### src/rtl/serial_pkg.sv
// Shared types and constants for the operand serializer: FSM state encoding,
// default operand width and the sizing helper for the shared cycle counter.
package serial_pkg;

  typedef enum logic [1:0] {
    IDLE  = 2'd0,
    SHIFT = 2'd1,
    FLUSH = 2'd2
  } state_t;

  localparam int DEFAULT_WIDTH = 4;

  // Bits needed to hold 0..max(w,f); never less than one bit.
  function automatic int cnt_bits(input int w, input int f);
    int m;
    m = (w > f) ? w : f;
    return (m < 1) ? 1 : $clog2(m + 1);
  endfunction

endpackage

### src/rtl/piso_reg.sv
// Parallel-in serial-out register: load has priority over shift, shifts right
// so bit 0 is presented first on q.
module piso_reg #(
  parameter int WIDTH = 4
) (
  input  logic             clk,
  input  logic             rst,
  input  logic             load,
  input  logic             shift,
  input  logic [WIDTH-1:0] d,
  output logic             q
);

  logic [WIDTH-1:0] data;

  // NOTE: sequential state uses non-blocking assignments so every flop samples
  // pre-edge values regardless of process ordering.
  always_ff @(posedge clk or posedge rst) begin
    if (rst) begin
      data <= '0;
    end else if (load) begin
      data <= d;
    end else if (shift) begin
      data <= data >> 1;
    end
  end

  assign q = data[0];

endmodule

### src/rtl/operand_serializer.sv
// Serializes an operand pair LSB-first for a bit-serial adder, then idles for
// FLUSH_CYCLES. Define OPERAND_SKID_EN to add a one-entry operand buffer.
module operand_serializer
  import serial_pkg::*;
#(
  parameter int WIDTH        = DEFAULT_WIDTH,
  parameter int FLUSH_CYCLES = 4
) (
  input  logic             clk,
  input  logic             rst,
  input  logic             in_valid,
  output logic             in_ready,
  input  logic [WIDTH-1:0] op_a,
  input  logic [WIDTH-1:0] op_b,
  output logic             ser_a,
  output logic             ser_b,
  output logic             ser_valid,
  output logic             ser_first,
  output logic             ser_last,
  output logic             done
);

  localparam int             CW         = cnt_bits(WIDTH, FLUSH_CYCLES);
  localparam logic [CW-1:0]  SHIFT_LAST = CW'(WIDTH - 1);
  localparam logic [CW-1:0]  FLUSH_LAST = CW'((FLUSH_CYCLES > 0) ? FLUSH_CYCLES - 1 : 0);

  state_t           state, next_state;
  logic [CW-1:0]    cnt;
  logic             accept, start_frame, frame_end, cnt_clr, in_shift;
  logic             a_bit, b_bit;
  logic [WIDTH-1:0] load_a, load_b;

  assign accept   = in_valid && in_ready;
  assign in_shift = (state == SHIFT);

  // Last cycle of the frame: end of flush, or end of shift when there is no flush.
  assign frame_end = (state == FLUSH && cnt == FLUSH_LAST) ||
                     (in_shift && cnt == SHIFT_LAST && FLUSH_CYCLES == 0);

`ifdef OPERAND_SKID_EN
  logic             skid_full, take_buf;
  logic [WIDTH-1:0] skid_a, skid_b;

  assign in_ready    = !rst && !skid_full;
  assign take_buf    = skid_full && ((state == IDLE) || frame_end);
  assign start_frame = take_buf || (state == IDLE && accept);
  assign load_a      = take_buf ? skid_a : op_a;
  assign load_b      = take_buf ? skid_b : op_b;

  // A store in the same cycle as a transfer wins, so the buffer refills.
  always_ff @(posedge clk or posedge rst) begin
    if (rst) begin
      skid_full <= 1'b0;
      skid_a    <= '0;
      skid_b    <= '0;
    end else if (accept && state != IDLE) begin
      skid_full <= 1'b1;
      skid_a    <= op_a;
      skid_b    <= op_b;
    end else if (take_buf) begin
      skid_full <= 1'b0;
    end
  end
`else
  assign in_ready    = !rst && (state == IDLE);
  assign start_frame = (state == IDLE) && accept;
  assign load_a      = op_a;
  assign load_b      = op_b;
`endif

  always_ff @(posedge clk or posedge rst) begin
    if (rst) begin
      state <= IDLE;
      cnt   <= '0;
    end else begin
      state <= next_state;
      cnt   <= cnt_clr ? '0 : cnt + 1'b1;
    end
  end

  // NOTE: next_state gets its default before the case so no path infers a latch.
  always_comb begin
    next_state = state;
    case (state)
      IDLE:  ;
      SHIFT: if (cnt == SHIFT_LAST) next_state = (FLUSH_CYCLES == 0) ? IDLE : FLUSH;
      FLUSH: if (cnt == FLUSH_LAST) next_state = IDLE;
      default: next_state = IDLE;
    endcase
    if (start_frame) next_state = SHIFT;
    cnt_clr = (next_state != state) || start_frame || (state == IDLE);
  end

  piso_reg #(.WIDTH(WIDTH)) u_piso_a (
    .clk(clk), .rst(rst), .load(start_frame), .shift(in_shift), .d(load_a), .q(a_bit)
  );

  piso_reg #(.WIDTH(WIDTH)) u_piso_b (
    .clk(clk), .rst(rst), .load(start_frame), .shift(in_shift), .d(load_b), .q(b_bit)
  );

  assign ser_a     = in_shift && a_bit;
  assign ser_b     = in_shift && b_bit;
  assign ser_valid = in_shift;
  assign ser_first = in_shift && (cnt == '0);
  assign ser_last  = in_shift && (cnt == SHIFT_LAST);
  assign done      = frame_end;

endmodule

### config.mk
export PLATFORM = ihp-sg13g2
export DESIGN_NAME = operand_serializer
export DESIGN_NICKNAME = d
export VERILOG_FILES = /design/src/rtl/serial_pkg.sv /design/src/rtl/piso_reg.sv /design/src/rtl/operand_serializer.sv
export SDC_FILE = /design/constraint.sdc
export NUM_CORES = 1
export LEC_CHECK = 0
export BUFFER_PORTS_ARGS = -buffer_cell sg13g2_buf_2
export CAP_MARGIN = 20
export CORE_AREA = 20 20 83 86
export DETAILED_ROUTE_END_ITERATION = 8
export DIE_AREA = 0 0 103 106
export PLACE_DENSITY = 0.58
export SLEW_MARGIN = 20
export SYNTH_ARGS = -nofsm -noshare
export SYNTH_HDL_FRONTEND = slang
export SYNTH_SLANG_ARGS = --single-unit
export TNS_END_PERCENT = 100
### constraint.sdc
create_clock -name clk -period 1.1 [get_ports clk]
set_input_delay 0.22 -clock clk [delete_from_list [all_inputs] [get_ports clk]]
set_output_delay 0.22 -clock clk [all_outputs]
set_load 0.02 [all_outputs]
==> Yosys cells after proc, flatten, opt, wreduce, memory -nomap -nowiden <==
Cells that the tools add are included.
{ "op_classes": {"addsub": 1, "n_eq_ne": 4, "mux": 9, "reduce_logical": 14} }
{ "ops": {"columns": ["operator", "n"], "rows": [
  ["two-way mux 4 bit", 4],
  ["logical AND 1 bit", 8],
  ["two-way mux 2 bit", 3],
  ["one-hot mux 2 bit (3 select lines)", 1],
  ["adder 3 x 1 -> 3 bit (second input constant)", 1],
  ["equality test 3 x 2 -> 1 bit (second input constant)", 1],
  ["logical NOT 3 bit", 1],
  ["two-way mux 3 bit", 1],
  ["equality test 2 x 1 -> 1 bit (second input constant)", 1],
  ["equality test 2 bit (second input constant)", 1],
  ["logical NOT 2 bit", 1],
  ["logical OR 1 bit", 2],
  ["!= test 2 bit", 1],
  ["nonzero test 2 bit", 1],
  ["logical NOT 1 bit", 1]
]} }
{ "totals": {"out_inout_bits": 7, "elab_cells": 32, "regBits": 13, "in_bits": 11} }

==> Longest topological paths before layout <==
Gate-level depths: netlist of the first run.
{ "logic_depth": {"word_depth": 9, "ltp_mapped": 4} }

==> By module <==
A second synthesis of the first run with hierarchy kept.
{ "unflattened": {"cells_unflattened": 55, "area_unflattened_um2": 1137.6} }
{ "modules_own_cells": {"columns": ["mod", "area_each_um2", "instances", "cells_per_inst"], "rows": [
  ["piso_reg", 335.7, 2, 14],
  ["operand_serializer", 466.3, 1, 27]
]} }

==> Worst setup path before layout of the first run <==
OpenSTA, ideal clock, no wires.
{ "synth_path": {"path_kind": "reg2out", "from": "register state[1]", "to": "output ser_first", "required_time_ps": 880, "arrival_ps": 693, "path_slack_ps": 187, "path_stages_with_launch": 4, "path_cell_list": "dfrbpq_1 nand2b_1 buf_4 nor4_1"} }
{ "synth_between": {"elab_chain_len": 2} }
{ "synth_rtl": {"columns": ["element", "line_no", "text"], "rows": [
  ["from (decl)", "operand_serializer.sv:27", "state_t state, next_state;"],
  ["from (signal assigned)", "operand_serializer.sv:76", "state <= next_state;"],
  ["equality test 2 x 1 -> 1 bit", "operand_serializer.sv:34", "assign in_shift = (state == SHIFT);"],
  ["logical AND 1 bit", "operand_serializer.sv:105", "assign ser_first = in_shift && (cnt == '0);"],
  ["to (decl)", "operand_serializer.sv:18", "output logic ser_first,"]
]} }
Every way passes these cells.

==> Worst setup path in the final report of the first run <==
{ "layout_path": {"from": "register state[1]", "to": "output ser_last"} }
{ "layout_between": {"elab_chain_len": 2} }
{ "layout_rtl": {"columns": ["element", "line_no", "text"], "rows": [
  ["equality test 2 x 1 -> 1 bit", "operand_serializer.sv:34", null],
  ["logical AND 1 bit", "operand_serializer.sv:106", "assign ser_last = in_shift && (cnt == SHIFT_LAST);"],
  ["to (decl)", "operand_serializer.sv:19", "output logic ser_last,"]
]} }
Every way passes these cells.

==> impl_metrics.py, run 1 <==
metrics = {
    "clock_network": {
        "cts_tree": "built",
        "cts_sinks": 13,
        "clock_latency_ns": 0.18,
        "numCtsBuffers": 3,
        "cts_max_path_buffers": 2,
        "cts-root-buf": "buf_2",
        "h-tree-depth": 1,
        "clk_pin_slew_ns": 0.08,
        "hold_buffers": 0,
    },
    "global_routing": {
        "grt_max_degree": 9,
        "grt_usage": 0.0287,
        "grt_remaining_overflow": 0,
        "grt_pass1_wl_um": 3180,
        "antenna_found_initial": 0,
        "grt_pass1_vias": 481,
    },
    "finish": {
        "drive_gt1_frac": 0.413,
        "final_nets": 92,
        "antenna_cells": 0,
        "finish.utilization": 0.377,
        "n_fill_cell": 245,
        "syn_to_final_growth_pct": 26.5,
    },
    "floorplanning": {
        "die_x_um": 103,
        "die_area_um2": 10900,
        "coreArea_um2": 3770,
        "num_io_pins": 18,
        "initial_core_util": 0.298,
        "nWellTaps": 0,
        "rows": 16,
        "die_h_um": 106,
    },
    "synth": {
        "muxShareOfSynthArea": 0.242,
        "yosysWarnings": 1,
        "synth_commonest_cells": "15 x mux2_1, 13 x dfrbpq_1, 4 x and2_1",
        "synth-xor-area-share": 0.0129,
        "synth_top_area_frac": 0.566,
        "syn-mean-instance-area_um2": 22.1,
        "synth-simple-area-share": 0.118,
        "ys_types": 16,
        "synthCells": 51,
        "synth_seq_cells": 13,
        "synth_largest_area_cell": "dfrbpq_1",
        "syn_area_um2": 1120,
        "ys_top_cells_by_area": "dfrbpq_1 57%, mux2_1 24%, and2_1 3.2%, a21oi_1 2.4%, nand2b_1 1.6%",
        "synth.most_common_cell": "mux2_1",
        "synth_comb_area_leader": "multiplexers",
        "synth_compound_area_frac": 0.0323,
        "synthesis.nets": 62,
        "synthFlopType": "dfrbpq_1",
        "ys_seq_area_frac": 0.566,
    },
    "route": {
        "drc": 0,
        "drt-initial-drc-count": 39,
        "wirelength_um": 2130,
        "vias_per_cell": 5.70,
        "wl_metal4_um": 11,
        "num_vias": 456,
        "wl_metal2_um": 1230,
        "wl_metal3_um": 890,
        "routed.top_layer": "Metal4",
        "wl_per_cell_um": 26.6,
        "ant_nets": 0,
        "drt_pass1_iterations": 4,
    },
    "pwr": {
        "vdd.ir_drop.worst_mv": 3.03,
        "switching_share": 0.263,
        "power_density_nw_per_um2": 1240,
        "combPwrFrac": 0.377,
        "p_seq_frac": 0.533,
        "clkPwrFrac": 0.090,
        "switching_power_uw": 465,
        "power_leakage_uw": 0.154,
        "p_int_uw": 1300,
    },
    "timing": {
        "worst_slack_ns": 0.0500,
        "rsz0062_at_grt": "no",
        "setup_viol": 0,
        "fmax_ghz": 0.952,
        "period_minus_slack_ns": 1.05,
        "worstMarginPinSlew_ns": 0.222,
        "clock_skew_ns": 0.00435,
        "relSlewSlack": 0.911,
        "fin_crit_sh": 0.955,
        "setup_tns_ns": 0,
        "slew_viol_final": 0,
        "hold_violations": 0,
        "drv_fanout": 0,
    },
    "setup_path": {
        "required_ns": 0.88,
        "critPathMaxFanout": 4,
        "crit_type": "reg -> out",
        "worstPathArrival_ns": 0.83,
        "worstSetupStartpointType": "register",
        "end_kind": "output port",
    },
    "outcome": {
        "status": "finished, final reports clean",
    },
    "min_path": {
        "hp-class": "in -> reg",
    },
    "placement": {
        "port_buffers": 17,
        "post-place-ws_ns": 0.154,
        "gp_congestion": 0.489,
        "hpwl_um": 1590,
    },
    "job": {
        "cap_violations": 0,
    },
}
==> sequential cells by signal, indices dropped and copies added, names as in the netlist <==
name,flops
state,2
u_piso_b.data,4
u_piso_a.data,4
cnt,3
==> worst paths after layout <==
kind	start	to	slack [ns]	cells past startpoint
worst max register to register	state[1]	u_piso_b.data[0]	0.08	6
worst min-delay path	in_valid	state[0]	0.20	3
worst min register to register	cnt[0]	cnt[0]	0.34	1
worst max-delay path	state[1]	ser_last	0.05	4
min in group asynchronous	rst	u_piso_a.data[0]	0.43	2
max in group asynchronous	rst	u_piso_b.data[2]	0.55	3
==> metrics by stage <==
| step | instance area [um^2] | instances | total power (uW) | hold WS (ns) |
|---|---|---|---|---|
| finish | 1420 | 80 | 1770 | 0.200 |
| floorplan | 1120 | 51 | 1370 | 0.261 |
| CTS | 1390 | 80 | 1750 | 0.199 |
| detailed placement | 1310 | 71 | 1540 | 0.297 |
| global route | 1420 | 80 | 1860 | 0.201 |
| global placement | 1310 | 71 | 1520 | 0.279 |
==> power by group through the flow <==
stage,combinational [uW],sequential (uW),clock [uW]
final,666,943,160
after global routing,725,954,183
after CTS,644,936,166
after detailed placement,587,949,0
after global placement,576,940,0
after floorplan,447,927,0
==> area by class of cell <==
class / count / area (um^2) / share of cell area
Sequential cell: 13 / 640 / 0.450
Multi-Input combinational cell: 34 / 488 / 0.343
Timing Repair Buffer: 26 / 240 / 0.168
Clock buffer: 3 / 27.2 / 0.0191
Inverter: 3 / 21.8 / 0.0153
Clock inverter: 1 / 5.44 / 0.00383
==> repair_timing <==
action                     4_1_cts  5_1_grt
cloned                           0        0
setup buffers                    5        0
resized for setup                4        5
pin swaps                        0        1
setup endpoints to repair        4        5
==> worst max-delay path: stages, from the launching register on <==
cell and delay [ns]:
dfrbpq_2 0.20, nand2b_2 0.15, buf_2 0.11, nor3_2 0.07, buf_2 0.12
==> cell usage in the layout, fill, tap and decap left out <==
master	n
nand2_2	2
nand2_1	1
a21oi_1	3
nor4_2	1
o21ai_1	1
nor3_1	1
inv_4	1
nand2b_2	2
buf_1	6
buf_2	22
inv_1	3
xnor2_1	1
and2_1	4
mux2_1	15
nor2_1	1
dfrbpq_2	2
dfrbpq_1	11
buf_8	1
nor3_2	2
==> routing by layer <==
metal	track usage	up-vias
Metal1	-	245
Metal2	0.0851	205
Metal3	0.0372	6
Metal4	0	0
Metal5	0	-
==> logic make-up after synthesis <==
logic type	after synthesis
XOR/XNOR	1
multiplexers	15
AND/OR/NAND/NOR	14
flip-flops	13
AO/OA/AOI/OAI	4
buffers and inverters	4
No activity file was read; power rests on OpenSTA's default activity.
==> run 2: changes to the inputs <==
--- a/config.mk
+++ b/config.mk
@@ -8,6 +8,7 @@
 export BUFFER_PORTS_ARGS = -buffer_cell sg13g2_buf_2
 export CAP_MARGIN = 20
 export CORE_AREA = 20 20 83 86
+export CTS_BUF_LIST = sg13g2_buf_4 sg13g2_buf_8 sg13g2_buf_16
 export DETAILED_ROUTE_END_ITERATION = 8
 export DIE_AREA = 0 0 103 106
 export PLACE_DENSITY = 0.58
==> run 2 against run 1 <==
Effect of this change: sequential share of layout area grew 0.46 points; clock skew shrank 0.0033 ns; combinational power shrank 4.4%; first-iteration DRC count shrank 15%; sequential cell count is the same; hold slack gained 0.014 ns; utilization shrank 0.38 points; maximum frequency grew 0.26%; critical path type unchanged; highest routed layer unchanged.
==> impl_metrics.py, run 2 (same netlist as run 1, synthesis figures left out) <==
metrics = {
    "global_routing": {
        "grt_remaining_overflow": 0,
        "antenna_found_initial": 0,
        "grt_pass1_vias": 477,
        "grt_pass1_wl_um": 3120,
        "grt_usage": 0.0281,
        "grt_max_degree": 9,
    },
    "setup_path": {
        "path_delay_family": "simple AND/OR/NAND/NOR gates",
        "r2r_start": "state[1]",
        "worstSetupStartpointType": "register",
        "crit_type": "reg -> out",
        "path_buf_inv": 1,
        "end_kind": "output port",
        "worstPathArrival_ns": 0.83,
        "required_ns": 0.88,
        "startpoint": "state[1]",
        "critPathMaxFanout": 4,
        "crit_path_cell_trace": "nand2b_2 > nor4_1 > buf_2",
        "critPathMaxStageDelay_ns": 0.20,
        "slowest_stage": "dfrbpq_2",
    },
    "timing": {
        "drv_fanout": 0,
        "setup_viol": 0,
        "slew_viol_final": 0,
        "period_minus_slack_ns": 1.05,
        "hold_violations": 0,
        "clock_skew_ns": 0.00106,
        "rsz0062_at_grt": "yes",
        "worstMarginPinSlew_ns": 0.219,
        "relSlewSlack": 0.913,
        "fin_crit_sh": 0.952,
        "fmax_ghz": 0.955,
    },
    "outcome": {
        "status": "finished, final reports clean",
    },
    "finish": {
        "layout_commonest_cell": "buf_2",
        "antenna_cells": 0,
        "fin_area_um2": 1410,
        "n_fill_cell": 248,
        "final_nets": 91,
        "drive_gt1_frac": 0.380,
        "syn_to_final_growth_pct": 25.2,
        "top_regs": "u_piso_a.data: 4 flops, u_piso_b.data: 4 flops, cnt: 3 flops",
        "layout_common_cells": "19 x buf_2, 15 x mux2_1, 11 x dfrbpq_1, 5 x buf_1, 4 x and2_1",
    },
    "pwr": {
        "power_density_nw_per_um2": 1270,
        "finalPower_uw": 1790,
        "power_leakage_uw": 0.154,
        "vdd.ir_drop.worst_mv": 4.03,
    },
    "clock_network": {
        "cts_tree": "built",
        "clock_latency_ns": 0.18,
        "hold_buffers": 0,
        "clk_pin_slew_ns": 0.05,
        "numCtsBuffers": 3,
        "h-tree-depth": 1,
        "cts_sinks": 13,
        "cts_max_path_buffers": 2,
        "cts-root-buf": "buf_4",
    },
    "floorplanning": {
        "nWellTaps": 0,
        "die_h_um": 106,
        "die_area_um2": 10900,
        "num_io_pins": 18,
        "coreArea_um2": 3770,
        "initial_core_util": 0.298,
        "rows": 16,
        "die_x_um": 103,
    },
    "route": {
        "wl_per_cell_um": 26.4,
        "vias_per_cell": 5.73,
        "ant_nets": 0,
        "routed.top_layer": "Metal4",
        "wirelength_um": 2090,
        "drc": 0,
        "num_vias": 453,
        "wl_metal3_um": 884,
        "drt-initial-drc-count": 33,
        "wl_metal4_um": 24,
        "wl_metal2_um": 1180,
        "drt_pass1_iterations": 4,
    },
    "min_path": {
        "min_from": "in_valid",
        "hp-class": "in -> reg",
    },
    "placement": {
        "port_buffers": 17,
        "gp_congestion": 0.489,
        "dpl_cell_area_um2": 1310,
        "hpwl_um": 1590,
    },
    "job": {
        "cap_violations": 0,
    },
}
[run 2: cell types whose count changed in the layout (fill, tap and decap cells not counted), sizes merged]
cell and change:
buf -1
[run 2: area by class of cell]
cell class,instances,area (um^2),share of cell area
inverters,3,18.1,0.0129
multi-input cells,34,468,0.332
flip-flops and latches,13,640,0.455
repair buffers,25,232,0.165
clock inverters,1,5.44,0.00387
clock buffers,3,43.5,0.0309
[run 2: worst register-to-register path, stage delays in order, from the launching register on]
cell      delay [ns]
dfrbpq_2        0.20
nand2b_2        0.11
buf_1           0.09
buf_1           0.09
buf_1           0.12
mux2_1          0.18
mux2_1          0.11
[run 2: power breakdown]
part / switching, uW / total (uW) / internal (uW)
clock: 101 / 204 / 103
combinational: 282 / 637 / 355
sequential: 68.7 / 948 / 879
total: 452 / 1790 / 1340
[run 2: worst paths after layout]
path                                    end  slack, ns  cells past startpoint
max                               ser_first       0.05                      3
min                                state[0]       0.21                      3
max reg2reg                u_piso_b.data[0]       0.08                      6
min reg2reg                          cnt[0]       0.31                      1
max in group asynchronous  u_piso_b.data[2]       0.54                      3
min in group asynchronous  u_piso_a.data[0]       0.44                      2
[run 2: stage by stage]
step	TNS, ns	hold WS (ns)	std cells	setup WS, ns	util
after floorplan	0	0.261	51	0.187	-
after global placement	0	0.279	71	0.178	0.348
after detailed placement	0	0.297	71	0.154	0.348
after CTS	0	0.210	79	0.00487	0.370
after global routing	-0.00323	0.224	79	-0.00281	0.373
final	0	0.214	79	0.0527	0.373
[run 2: metal layers]
metal   up-vias  global-route usage
Metal2      203              0.0832
Metal5        -                   0
Metal1      244                   -
Metal3        6              0.0365
Metal4        0                   0
[run 2: timing repair]
action	in CTS	in global routing
setup buffers	4	0
pin swaps	0	0
resized for setup	3	2
endpoints found under the setup margin	4	4
==> run 3: changes to the inputs <==
==> constraint.sdc (replaced) <==
create_clock -name clk -period 1.1 [get_ports clk]
set_input_delay 0.22 -clock clk [delete_from_list [all_inputs] [get_ports clk]]
set_output_delay 0.22 -clock clk [all_outputs]
set_load 0.05 [all_outputs]
==> run 3 against run 2 <==
Effect of this change: the run now ends with setup timing unresolved; critical path type unchanged; register-to-register slack better by 0.13 ns; largest cell class unchanged; final area grew 2.3%; utilization rose by 0.87 points; global-route usage is 0.16 points lower; setup slack worse by 0.073 ns; sequential power is essentially flat; final cell count is the same; count of clock-buffer cells in the layout did not move; clock skew rose by 0.0019 ns.
==> impl_metrics.py, run 3 (same netlist as run 1, synthesis figures left out) <==
metrics = {
    "outcome": {
        "status": "complete, but fails checks",
        "violations": "setup timing",
    },
    "setup_path": {
        "end_kind": "output port",
        "worstPathArrival_ns": 0.90,
        "worstSetupStartpointType": "register",
        "startpoint": "state[1]",
        "critPathMaxFanout": 6,
        "required_ns": 0.88,
        "r2r_start": "state[1]",
        "crit_type": "reg -> out",
    },
    "floorplanning": {
        "rows": 16,
        "nWellTaps": 0,
        "die_x_um": 103,
        "coreArea_um2": 3770,
        "die_area_um2": 10900,
        "num_io_pins": 18,
        "initial_core_util": 0.298,
        "die_h_um": 106,
    },
    "finish": {
        "layout_commonest_cell": "buf_2",
        "syn_to_final_growth_pct": 28.1,
        "antenna_cells": 0,
        "fin_area_um2": 1440,
        "drive_gt1_frac": 0.392,
        "layout_common_cells": "17 x buf_2, 15 x mux2_1, 12 x dfrbpq_1, 5 x buf_1",
        "final_nets": 91,
        "top_regs": "u_piso_a.data: 4 flops, u_piso_b.data: 4 flops, cnt: 3 flops",
    },
    "job": {
        "cap_violations": 0,
    },
    "global_routing": {
        "grt_pass1_vias": 492,
        "grt_max_degree": 9,
        "grt_pass1_wl_um": 3070,
        "antenna_found_initial": 0,
        "grt_remaining_overflow": 0,
        "grt_usage": 0.0265,
    },
    "timing": {
        "rsz0062_at_grt": "yes",
        "worst_slack_ns": -0.0203,
        "hold_violations": 0,
        "fin_crit_sh": 1.02,
        "period_minus_slack_ns": 1.12,
        "worstMarginPinSlew_ns": 0.168,
        "clock_skew_ns": 0.00292,
        "setup_viol": 1,
        "slew_viol_final": 0,
        "setup_tns_ns": -0.0203,
        "fmax_ghz": 0.893,
        "relSlewSlack": 0.933,
        "hold_ws_ns": 0.236,
        "drv_fanout": 0,
    },
    "clock_network": {
        "clk_pin_slew_ns": 0.05,
        "clock_latency_ns": 0.17,
        "h-tree-depth": 1,
        "cts_max_path_buffers": 2,
        "numCtsBuffers": 3,
        "hold_buffers": 0,
        "cts_sinks": 13,
        "cts_tree": "built",
        "cts-root-buf": "buf_4",
    },
    "placement": {
        "dpl_cell_area_um2": 1330,
        "post-place-ws_ns": 0.162,
        "gp_congestion": 0.517,
        "hpwl_um": 1550,
        "port_buffers": 17,
    },
    "pwr": {
        "vdd.ir_drop.worst_mv": 3.84,
        "power_density_nw_per_um2": 1350,
        "power_leakage_uw": 0.152,
    },
    "route": {
        "wl_metal3_um": 961,
        "wl_metal4_um": 0,
        "drt-initial-drc-count": 11,
        "ant_nets": 0,
        "drt_pass1_iterations": 2,
        "num_vias": 439,
        "wl_metal2_um": 1070,
        "wl_per_cell_um": 25.7,
        "vias_per_cell": 5.56,
        "wirelength_um": 2030,
        "drc": 0,
    },
    "min_path": {
        "min_from": "op_b[3]",
        "hp-class": "in -> reg",
    },
}
[run 3: changes by cell type in the layout (fill, tap and decap cells not counted)]
cell / change
buf_2: -2
buf_4: +1
buf_8: +1
dfrbpq_1: +1
dfrbpq_2: -1
nand2_1: -1
nand2_2: +1
nor4_1: -1
nor4_2: +1
[run 3: layout make-up]
class / count / area (um^2)
clock buffer: 3 / 43.5
timing repair buffer: 25 / 252
inverter: 3 / 18.1
multi-input combinational: 34 / 483
fill: 249 / 2330
clock inverter: 1 / 5.44
sequential: 13 / 639
[run 3: routing by layer]
layer | up-vias | share of wire | global-route usage
Metal5 | - | 0 | 0
Metal4 | 0 | 0 | 0
Metal3 | 0 | 0.47 | 0.0458
Metal2 | 193 | 0.53 | 0.0625
Metal1 | 246 | - | -
[run 3: power by group]
part | switching, uW | internal, uW
Clock | 95.9 | 103
Combinational | 386 | 417
Sequential | 69.3 | 875
[run 3: path summary, 6_finish.rpt]
path / to / slack [ns] / depth (start not counted)
worst max register to register: u_piso_b.data[1] / 0.21 / 5
min in group asynchronous: u_piso_b.data[0] / 0.39 / 2
worst min register to register: cnt[0] / 0.33 / 1
worst min-delay path: u_piso_b.data[3] / 0.24 / 2
worst max-delay path: ser_first / -0.02 / 4
max in group asynchronous: cnt[2] / 0.50 / 3
[run 3: critical path, stage by stage, from the launching register on]
cell      delay, ns
dfrbpq_2       0.19
nand2b_2       0.13
buf_8          0.10
nor4_2         0.17
buf_8          0.13
[run 3: metrics by stage]
step | utilization | cells | power [uW]
6_report | 0.382 | 79 | 1950
5_1_grt | 0.382 | 79 | 2040
4_1_cts | 0.371 | 76 | 1900
3_5_place_dp | 0.352 | 72 | 1660
3_3_place_gp | 0.352 | 72 | 1640
2_1_floorplan | - | 51 | 1480
[run 3: repair_timing]
| item | 4_1_cts | 5_1_grt |
|---|---|---|
| endpoints found under the setup margin | 4 | 5 |
| gates resized for setup | 3 | 4 |
| pin swaps | 0 | 1 |
| setup buffers | 0 | 3 |
